### config.mk
export PLATFORM = ihp-sg13g2
export DESIGN_NAME = mppt_core_regs_multi
export DESIGN_NICKNAME = d
export VERILOG_FILES = /design/src/rtl/mppt_pkg.sv /design/src/rtl/mppt_core_regs_ch.sv /design/src/rtl/mppt_core_regs_multi.sv
export SDC_FILE = /design/constraint.sdc
export NUM_CORES = 1
export LEC_CHECK = 0
export BUFFER_PORTS_ARGS = -buffer_cell sg13g2_buf_1
export CAP_MARGIN = 20
export CORE_UTILIZATION = 45
export DETAILED_ROUTE_END_ITERATION = 10
export GPL_ROUTABILITY_DRIVEN = 0
export PLACE_DENSITY = 0.74
export RECOVER_POWER = 50
export SLEW_MARGIN = 20
export SYNTH_ARGS = -nofsm -noshare
export SYNTH_HDL_FRONTEND = slang
export SYNTH_SLANG_ARGS = --single-unit
### constraint.sdc
create_clock -name clk -period 1 [get_ports clk]
set_clock_uncertainty 0.05 [all_clocks]
set_input_delay 0.05 -clock clk [delete_from_list [all_inputs] [get_ports clk]]
set_output_delay 0.05 -clock clk [all_outputs]
set_load 0.01 [all_outputs]
### src/rtl/mppt_pkg.sv
// Shared definitions for the MPPT tracker cores: state codes, flag bit
// positions, default bus widths and the dwell-counter width helper.
package mppt_pkg;

  localparam int STATE_W_DEF = 3;
  localparam int FLAG_W_DEF  = 2;

  localparam logic [2:0] ST_IDLE    = 3'd0;
  localparam logic [2:0] ST_MEAS    = 3'd1;
  localparam logic [2:0] ST_PERT_UP = 3'd2;
  localparam logic [2:0] ST_PERT_DN = 3'd3;
  localparam logic [2:0] ST_HOLD    = 3'd4;
  localparam logic [2:0] ST_FAULT   = 3'd5;

  localparam int FLG_STEP_DONE = 0;
  localparam int FLG_FAULT     = 1;

  // Counter must hold the value SETTLE_CYC; a zero dwell still needs one bit.
  function automatic int cnt_width(input int settle);
    return (settle < 1) ? 1 : $clog2(settle + 1);
  endfunction

endpackage

### src/rtl/mppt_core_regs_ch.sv
// One tracker channel: state register with minimum-dwell gating, flag
// register (plain or sticky), state-change pulse and settled indication.
module mppt_core_regs_ch
  import mppt_pkg::*;
#(
  parameter int STATE_W    = STATE_W_DEF,
  parameter int FLAG_W     = FLAG_W_DEF,
  parameter int SETTLE_CYC = 8,
  parameter int STICKY     = 1
) (
  input  logic               clk,
  input  logic               rst,
  input  logic               en,
  input  logic [STATE_W-1:0] nstate,
  input  logic               force_req,
  input  logic [FLAG_W-1:0]  flag_i,
  input  logic [FLAG_W-1:0]  flag_clr,
  output logic [STATE_W-1:0] state,
  output logic [FLAG_W-1:0]  flag_o,
  output logic               state_chg,
  output logic               settled
);

  localparam int              CNT_W     = cnt_width(SETTLE_CYC);
  localparam logic [CNT_W-1:0] DWELL_MAX = CNT_W'(SETTLE_CYC);

  logic [STATE_W-1:0] state_reg;
  logic [FLAG_W-1:0]  flag_reg;
  logic [FLAG_W-1:0]  flag_next;
  logic [CNT_W-1:0]   dwell_reg;
  logic [CNT_W-1:0]   dwell_next;
  logic               chg_reg;
  logic               settled_w;
  logic               accept;

  always_comb begin
    settled_w  = (dwell_reg == DWELL_MAX);
    accept     = (nstate != state_reg) && (settled_w || force_req);
    // Saturate so a long-idle channel stays settled instead of wrapping.
    dwell_next = settled_w ? dwell_reg : dwell_reg + CNT_W'(1);
    // Set is ORed in after the clear, so a simultaneous set survives.
    flag_next  = (STICKY != 0) ? ((flag_reg & ~flag_clr) | flag_i) : flag_i;
  end

  always_ff @(negedge clk or negedge rst) begin
    if (!rst) begin
      state_reg <= '0;
      flag_reg  <= '0;
      dwell_reg <= '0;
      chg_reg   <= 1'b0;
    end else if (en) begin
      flag_reg <= flag_next;
      if (accept) begin
        state_reg <= nstate;
        dwell_reg <= '0;
        chg_reg   <= 1'b1;
      end else begin
        dwell_reg <= dwell_next;
        chg_reg   <= 1'b0;
      end
    end else begin
      chg_reg <= 1'b0;
    end
  end

  assign state     = state_reg;
  assign flag_o    = flag_reg;
  assign state_chg = chg_reg;
  assign settled   = settled_w;

endmodule

### src/rtl/mppt_core_regs_multi.sv
// Multi-channel MPPT state/flag register bank: N_CH independent channels,
// each a mppt_core_regs_ch; this level only slices the packed buses.
module mppt_core_regs_multi
  import mppt_pkg::*;
#(
  parameter int N_CH       = 2,
  parameter int STATE_W    = STATE_W_DEF,
  parameter int FLAG_W     = FLAG_W_DEF,
  parameter int SETTLE_CYC = 8,
  parameter int STICKY     = 1
) (
  input  logic                      clk,
  input  logic                      rst,
  input  logic                      en,
  input  logic [N_CH*STATE_W-1:0]   nstate,
  input  logic [N_CH-1:0]           force_req,
  input  logic [N_CH*FLAG_W-1:0]    flag_i,
  input  logic [N_CH*FLAG_W-1:0]    flag_clr,
  output logic [N_CH*STATE_W-1:0]   state,
  output logic [N_CH*FLAG_W-1:0]    flag_o,
  output logic [N_CH-1:0]           state_chg,
  output logic [N_CH-1:0]           settled
);

  for (genvar gi = 0; gi < N_CH; gi++) begin : g_ch
    mppt_core_regs_ch #(
      .STATE_W   (STATE_W),
      .FLAG_W    (FLAG_W),
      .SETTLE_CYC(SETTLE_CYC),
      .STICKY    (STICKY)
    ) u_ch (
      .clk      (clk),
      .rst      (rst),
      .en       (en),
      .nstate   (nstate[gi*STATE_W +: STATE_W]),
      .force_req(force_req[gi]),
      .flag_i   (flag_i[gi*FLAG_W +: FLAG_W]),
      .flag_clr (flag_clr[gi*FLAG_W +: FLAG_W]),
      .state    (state[gi*STATE_W +: STATE_W]),
      .flag_o   (flag_o[gi*FLAG_W +: FLAG_W]),
      .state_chg(state_chg[gi]),
      .settled  (settled[gi])
    );
  end

endmodule

==> results.ini, run 1 <==
[die]
die_x_um = 97.86
placementRows = 16
ios = 33
nWellTaps = 0
fp.dieArea_sq_um = 9577
core_area_sq_um = 3774
die_y_um = 97.86
start_util_pct = 47.12

[placement]
dp_hpwl_um = 2910
port_buffers = 32
pre_cts_ws_ps = -267.0

[worst_setup_path]
path_class = reg -> out
cp-end-kind = output port
start_kind = flop
worstPathMaxFanout = 2
cp.arrival_ps = 1240
worstPathRequired_ps = 900

[global_routing]
gr-max-usage-layer = Metal2
grt_use_metal3_pct = 9.133
grt_pass1_vias = 1067
grt_max_degree = 9
antenna_found_initial = 0
metal4_usage_pct = 0
grt_usage_pct = 6.324
gr-total-overflow = 0
metal2_usage_pct = 17.23
grt_pass1_wl_um = 6544

[drt]
viasPerCell = 5.109
wl_per_cell_um = 21.20
route.detailed.drc = 0
postRouteAntennaNets = 0
drtPass1Iterations = 4
wirelength_um = 4283
drt_iter0_markers = 114
via_count = 1032

[yosys]
synth-main-ff-cell = dfrbpq_1
synth.distinct_cells = 26
avgSynthCellArea_sq_um = 17.96
syn-num-nets = 118
synth_area_sq_um = 1778
yosysWarnings = 1
yosysSeqAreaShare_pct = 55.11
syn_inst = 99
synth_seq_cells = 20

[sta]
finalHoldViolations = 0
report.final.slew_viol_count = 0
rsz0062_at_grt = true
fin_setup_tns_ps = -2008
worstMarginPinSlew_ps = 166.6
drv_fanout = 0
holdWs_ps = 312.1
setup_violations = 24
setup_ws_ps = -341.2
slew_headroom_pct = 93.36

[cts]
cts_root_buffer = buf_2
cts_sinks = 20
numCtsBuffers = 5
path_clk_slew_ps = 40
htreeDepth = 2
clk_latency_ps = 230
cts_buffer_depth = 2
cts_tree = done

[status]
status = finished, violations left
violations = setup timing

[layout]
area_delta_synth_final_pct = 64.18
seqCellArea_sq_um = 994.3
fill_cells = 161
multi_input_area_sq_um = 727.6
largest_reg_flops = 8
fin_nets = 223
diodes = 0
layout_common_cells = buf_1 (59), inv_1 (27), buf_2 (17), dfrbpq_1 (12)
final_common_cell = buf_1
layout-drive-gt1-share_pct = 25.74

[worst_hold_path]
hold_path_class = reg -> reg

[flow_run]
cap_viol_max_count = 0

[power]
ir_drop_v = 0.005487
p_per_area_nw_per_um2 = 826.2
p_leak_nw = 79.88
finalPower_w = 0.002412

[per-layer routing]
metal   wire, um  up-vias
Metal1         -      552
Metal4       111        3
Metal2      2536      449
Metal3      1610       28
Metal5        25        -
[Yosys cell counts, drive strengths merged (3+ instances only)]
| library cell | count | area share [%] |
|---|---|---|
| a21oi | 5 | 2.9 |
| a22oi | 4 | 2.4 |
| and2 | 3 | 1.5 |
| and3 | 3 | 2.1 |
| buf | 6 | 2.9 |
| dfrbpq | 20 | 55 |
| inv | 10 | 3.5 |
| mux2 | 6 | 6.1 |
| nand2 | 10 | 4.1 |
| nand3 | 3 | 1.5 |
| nor2 | 3 | 1.2 |
| nor3 | 5 | 3.0 |
| o21ai | 8 | 4.1 |
| xnor2 | 4 | 3.3 |
| xor2 | 3 | 2.4 |
[final timing paths]
kind	start	end	slack, ps	depth (start not counted)
max	g_ch[1].u_ch.dwell_reg[1]	settled[1]	-340	3
max in group asynchronous	rst	g_ch[0].u_ch.dwell_reg[0]	40	3
min in group asynchronous	rst	g_ch[1].u_ch.state[1]	640	2
max reg2reg	g_ch[0].u_ch.state[2]	g_ch[0].u_ch.dwell_reg[0]	-90	7
min reg2reg	g_ch[0].u_ch.flag_o[1]	g_ch[0].u_ch.flag_o[1]	310	3
min	g_ch[0].u_ch.flag_o[1]	g_ch[0].u_ch.flag_o[1]	310	3
[critical path, stage by stage (launching register included)]
cell and delay (ps):
dfrbpq_1 180, or4_1 220, inv_1 40, buf_2 80
[cell families (layout without fill, tap and decap cells)]
group,count (synthesis),in the layout,share of synthesized area [%]
simple gates,33,33,17.35
xor+xnor,7,7,5.715
mux,6,6,6.123
compound gates,17,17,9.380
flops,20,20,55.11
buf+inv,16,119,6.327
[where the power goes]
group	internal, W	total, W	switching [W]
Sequential	0.00129	0.00135	0.0000595
Clock	0.000162	0.000449	0.000287
Combinational	0.000345	0.000613	0.000268
[what timing repair did]
item / CTS / global route
setup buffers: 15 / 7
hold buffers: 0 / 0
gates resized for setup: 44 / 7
setup endpoints to repair: 30 / 29
pin swaps: 12 / 5
[metrics by stage]
stage          cells  util (%)  instance area [sq um]
2_1_floorplan     99         -                   1863
3_3_place_gp     158     61.97                   2339
4_1_cts          196     76.39                   2883
5_1_grt          202     77.36                   2919
3_5_place_dp     158     61.97                   2339
6_report         202     77.36                   2919
[area by class of cell]
cell class                 count  share of cell area [%]
timing repair buffer          85                   33.44
clock buffer                   5                   1.554
inverter                       9                   2.300
clock inverter                20                   3.729
sequential                    20                   34.06
multi-input combinational     63                   24.92
(Power assumes the default switching activity.)
==> run 2, diff against run 1 <==
--- a/config.mk
+++ b/config.mk
@@ -10,7 +10,7 @@
 export CORE_UTILIZATION = 45
 export DETAILED_ROUTE_END_ITERATION = 10
 export GPL_ROUTABILITY_DRIVEN = 0
-export PLACE_DENSITY = 0.74
+export PLACE_DENSITY_LB_ADDON = 0.05
 export RECOVER_POWER = 50
 export SLEW_MARGIN = 20
 export SYNTH_ARGS = -nofsm -noshare
==> run 2 against run 1 <==
The run still ends with setup timing unresolved. Sequential share of layout area is 0.79 points higher. Routed wire length decreased by 1.9%. Sequential cell count stayed put. Critical path depth did not move. Critical endpoint unchanged. Largest cell class unchanged.
==> results.ini, run 2 (synthesis results as in run 1) <==
[status]
status = finished, violations left
violations = setup timing

[placement]
port_buffers = 32  ; unchanged
placed_area_sq_um = 2270  ; -2.9%
dp_hpwl_um = 2777  ; -4.6%

[cts]
numCtsBuffers = 5  ; unchanged
htreeDepth = 2  ; unchanged
clk_latency_ps = 230  ; about the same
cts_sinks = 20  ; unchanged
cts_tree = done
cts_buffer_depth = 2  ; unchanged
holdBufCountCts = 0  ; unchanged
path_clk_slew_ps = 30  ; about the same
cts_root_buffer = buf_2

[drt]
wirelength_um = 4200  ; -1.9%
metal3_wirelength_um = 1638  ; +1.7%
dr_wl_metal4_um = 41  ; -63%
drtPass1Iterations = 5  ; +1
postRouteAntennaNets = 0  ; unchanged
drt_iter0_markers = 46  ; -60%
wl_per_cell_um = 20.90  ; -1.5%
route.detailed.drc = 0  ; unchanged
drt-metal2-wl_um = 2520  ; -0.63%
viasPerCell = 5.025  ; -1.6%
via_count = 1010  ; -2.1%

[layout]
area_delta_synth_final_pct = 61.33
final_core_util_pct = 76.01  ; -1.3 points
layout-drive-gt1-share_pct = 25.87  ; +0.13 points
layout_common_cells = buf_1 (61), inv_1 (27), buf_2 (13), buf_8 (13), dfrbpq_2 (11)
multi_input_area_sq_um = 734.8  ; +1.0%
largest_reg_flops = 8  ; unchanged
final_common_cell = buf_1
fin_nets = 222  ; -0.45%
diodes = 0  ; unchanged
final_area_sq_um = 2869  ; -1.7%
fill_cells = 157  ; -2.5%
seqCellArea_sq_um = 999.7  ; +0.55%

[sta]
drv_fanout = 0  ; unchanged
holdWs_ps = 289.9  ; -22.25 ps
slew_headroom_pct = 90.70  ; -2.7 points
worstMarginPinSlew_ps = 233.3  ; +66.66 ps
setup_violations = 22  ; -8.3%
rsz0062_at_grt = true
fin_setup_tns_ps = -1938  ; +69.90 ps
setup_ws_ps = -321.5  ; +19.71 ps
report.final.slew_viol_count = 0  ; unchanged
finalHoldViolations = 0  ; unchanged

[worst_setup_path]
path_cells = or4_1 -> inv_1 -> buf_2
start_kind = flop
path_class = reg -> out
worstPathRequired_ps = 900  ; about the same
worstPathMaxFanout = 2  ; unchanged
critPathSlowestCell = or4_1
cp_slowest_stage_delay_ps = 210  ; about the same
cp-end-kind = output port
cp.arrival_ps = 1220  ; -20 ps

[global_routing]
grt_pass1_vias = 1086  ; +1.8%
grt_usage_pct = 6.582  ; +0.26 points
grt_pass1_wl_um = 6717  ; +2.6%
antenna_found_initial = 0  ; unchanged
gr-total-overflow = 0  ; unchanged
grt_max_degree = 9  ; unchanged

[power]
ir_drop_v = 0.003877  ; -29%
p_per_area_nw_per_um2 = 834.9  ; +1.1%
finalPower_w = 0.002395  ; -0.71%
p_leak_nw = 82.56  ; +3.3%

[die]
start_util_pct = 47.12  ; unchanged
core_area_sq_um = 3774  ; unchanged
die_x_um = 97.86  ; unchanged
ios = 33  ; unchanged
die_y_um = 97.86  ; unchanged
nWellTaps = 0  ; unchanged
placementRows = 16  ; unchanged
fp.dieArea_sq_um = 9577  ; unchanged

[worst_hold_path]
hold_path_class = reg -> reg

[flow_run]
cap_viol_max_count = 0  ; unchanged

-- run 2: changes by cell type in the layout (fill, tap and decap cells not counted), sizes merged --
cell,change
buf,-1
-- run 2: metrics by stage --
step           worst slack (ps)  cells
2_1_floorplan            -121.9     99
3_3_place_gp             -257.5    156
3_5_place_dp             -281.3    156
4_1_cts                  -337.0    196
5_1_grt                  -390.3    201
6_report                 -321.5    201
-- run 2: metal layers --
metal / vias up / track usage, % / part of all wire (%)
Metal1: 552 / - / -
Metal4: 0 / 0 / 0.98
Metal3: 12 / 9.094 / 39
Metal2: 446 / 18.49 / 60
Metal5: - / 0 / 0
-- run 2: repair_timing --
action,CTS,global route
hold endpoints to repair,0,0
resized for setup,42,8
pin swaps,12,5
setup buffers,17,6
setup endpoints to repair,24,26
-- run 2: worst paths after layout --
check / from / end / slack, ps / cells past startpoint
max in group asynchronous: rst / g_ch[0].u_ch.dwell_reg[3] / 50 / 2
worst max register to register: g_ch[1].u_ch.dwell_reg[1] / g_ch[1].u_ch.state[0] / -30 / 5
worst min-delay path: g_ch[1].u_ch.flag_o[1] / g_ch[1].u_ch.flag_o[1] / 290 / 2
min in group asynchronous: rst / g_ch[1].u_ch.dwell_reg[3] / 550 / 1
worst max-delay path: g_ch[1].u_ch.dwell_reg[1] / settled[1] / -320 / 3
worst min register to register: g_ch[1].u_ch.flag_o[1] / g_ch[1].u_ch.flag_o[1] / 290 / 2
-- run 2: cell type report --
| class | instances | share of cell area [%] |
|---|---|---|
| inverter | 9 | 2.340 |
| clock inverter | 20 | 3.795 |
| timing repair buffer | 84 | 31.82 |
| sequential | 20 | 34.85 |
| clock buffer | 5 | 1.581 |
| multi-input combinational | 63 | 25.62 |
-- run 2: report_power, final --
part	internal, W	switching (W)	total [W]
registers	0.00129	0.0000604	0.00135
logic	0.000334	0.000257	0.000590
clock network	0.000162	0.000288	0.000450
-- run 2: worst max-delay path: cells and delay by family, from the launching register on --
| kind | cells | cell delay, ps |
|---|---|---|
| flip-flops | 1 | 170 |
| AND/OR/NAND/NOR | 1 | 210 |
| buffers and inverters | 2 | 120 |
==> run 3, diff against run 2 <==
--- a/config.mk
+++ b/config.mk
@@ -7,7 +7,7 @@
 export LEC_CHECK = 0
 export BUFFER_PORTS_ARGS = -buffer_cell sg13g2_buf_1
 export CAP_MARGIN = 20
-export CORE_UTILIZATION = 45
+export CORE_UTILIZATION = 46
 export DETAILED_ROUTE_END_ITERATION = 10
 export GPL_ROUTABILITY_DRIVEN = 0
 export PLACE_DENSITY_LB_ADDON = 0.05
==> run 3 against run 2 <==
The flow still finishes with violations (setup timing). Largest cell class unchanged. Clock power is 3% lower. Sequential power hardly changed. Critical path depth unchanged. Total power down 2.0%. Cell count is 2.0% lower. Highest routed layer unchanged. Via count decreased by 2.7%.
==> results.ini, run 3 (synthesis results as in run 1) <==
[sta]
holdWs_ps = 312.6  ; +22.70 ps
setup_ws_ps = -335.0  ; -13.52 ps
rsz0062_at_grt = true
slew_headroom_pct = 90.75  ; about the same
setup_violations = 18  ; -18%
drv_fanout = 0  ; unchanged
finalHoldViolations = 0  ; unchanged
report.final.slew_viol_count = 0  ; unchanged
fin_setup_tns_ps = -1956  ; -18.23 ps
worstMarginPinSlew_ps = 232.0  ; -1.237 ps

[drt]
metal3_wirelength_um = 1611  ; -1.6%
wl_per_cell_um = 20.06  ; -4.0%
wirelength_um = 3951  ; -5.9%
dr_wl_metal4_um = 152  ; +270%
drtPass1Iterations = 4  ; -1
drt-metal2-wl_um = 2188  ; -13%
viasPerCell = 4.990  ; -0.70%
drt_iter0_markers = 51  ; +11%
route.detailed.drc = 0  ; unchanged
via_count = 983  ; -2.7%
postRouteAntennaNets = 0  ; unchanged

[die]
ios = 33  ; unchanged
die_x_um = 97.17  ; -0.71%
placementRows = 16  ; unchanged
core_area_sq_um = 3716  ; -1.5%
start_util_pct = 47.85  ; +0.74 points
die_y_um = 97.17  ; -0.71%
fp.dieArea_sq_um = 9442  ; -1.4%
nWellTaps = 0  ; unchanged

[global_routing]
antenna_found_initial = 0  ; unchanged
grt_pass1_wl_um = 6098  ; -9.2%
grt_max_degree = 9  ; unchanged
gr-total-overflow = 0  ; unchanged
grt_usage_pct = 6.053  ; -0.53 points
grt_pass1_vias = 1019  ; -6.2%

[placement]
dp_hpwl_um = 2549  ; -8.2%
port_buffers = 32  ; unchanged

[worst_setup_path]
cp.arrival_ps = 1240  ; +20 ps
worstPathMaxFanout = 2  ; unchanged
path_class = reg -> out
reg2regPathDepth = 7  ; +2
worstPathRequired_ps = 900  ; about the same
start_kind = flop
cp-end-kind = output port

[layout]
layout_common_cells = buf_1 (56), inv_1 (27), buf_2 (20), dfrbpq_1 (12), nand2_1 (9)
fin_nets = 218  ; -1.8%
final_core_util_pct = 74.51  ; -1.5 points
final_common_cell = buf_1
area_delta_synth_final_pct = 55.71
fill_cells = 163  ; +3.8%
layout-drive-gt1-share_pct = 25.38  ; -0.49 points
diodes = 0  ; unchanged
largest_reg_flops = 8  ; unchanged

[cts]
path_clk_slew_ps = 30  ; about the same
cts_buffer_depth = 2  ; unchanged
clk_latency_ps = 230  ; about the same
cts_sinks = 20  ; unchanged
cts_root_buffer = buf_2
cts_tree = done
numCtsBuffers = 5  ; unchanged
htreeDepth = 2  ; unchanged

[flow_run]
cap_viol_max_count = 0  ; unchanged

[status]
status = finished, violations left
violations = setup timing

[power]
p_leak_nw = 82.03  ; -0.64%
ir_drop_v = 0.01258  ; +220%
p_per_area_nw_per_um2 = 847.7  ; +1.5%

[worst_hold_path]
hold_depth = 3  ; +1
hold_path_class = reg -> reg

-- run 3: metrics by stage --
step                      worst slack (ps)  std cells  power (W)  instance area [sq um]
after floorplan                     -121.9         99   0.001677                   1863
after global placement              -274.9        155   0.001842                   2263
after detailed placement            -307.0        155   0.001851                   2263
after CTS                           -339.7        197   0.002327                   2709
after global routing                -400.7        197   0.002481                   2769
final                               -335.0        197   0.002347                   2769
-- run 3: what timing repair did --
action | CTS | global route
setup buffers | 19 | 6
pin swaps | 8 | 7
gates resized for setup | 33 | 10
hold buffers | 0 | 0
endpoints found under the setup margin | 22 | 29
-- run 3: area by class of cell --
type                    count  area (sq um)  share of cell area, %
inverters                   9         67.13                  2.425
flip-flops and latches     20         994.3                  35.91
multi-input cells          63         733.0                  26.47
repair buffers             80         820.1                  29.62
clock inverters            20         108.9                  3.932
clock buffers               5         45.36                  1.638
-- run 3: routing by layer --
metal   global-route usage, %  part of all wire (%)  up-vias
Metal5                      0                     0        -
Metal4                 0.3190                   3.8        0
Metal3                  8.981                    41       27
Metal2                  15.90                    55      412
Metal1                      -                     -      544
-- run 3: final timing paths --
path	start	endpoint	slack, ps
setup / recovery	g_ch[1].u_ch.dwell_reg[1]	settled[1]	-340
hold / removal	g_ch[0].u_ch.flag_o[1]	g_ch[0].u_ch.flag_o[1]	310
setup reg to reg	g_ch[0].u_ch.state[1]	g_ch[0].u_ch.dwell_reg[3]	-70
hold reg to reg	g_ch[0].u_ch.flag_o[1]	g_ch[0].u_ch.flag_o[1]	310
max in group asynchronous	rst	g_ch[0].u_ch.state_chg	60
min in group asynchronous	rst	g_ch[1].u_ch.state[1]	540
-- run 3: worst max-delay path, cell delays in order (launching register included) --
cell and delay, ps:
dfrbpq_1 180, or4_1 220, inv_1 40, buf_2 80
-- run 3: report_power, final --
group	total (W)	internal [W]	switching [W]
clock network	0.000438	0.000162	0.000276
logic	0.000562	0.000309	0.000253
registers	0.00135	0.00129	0.0000562
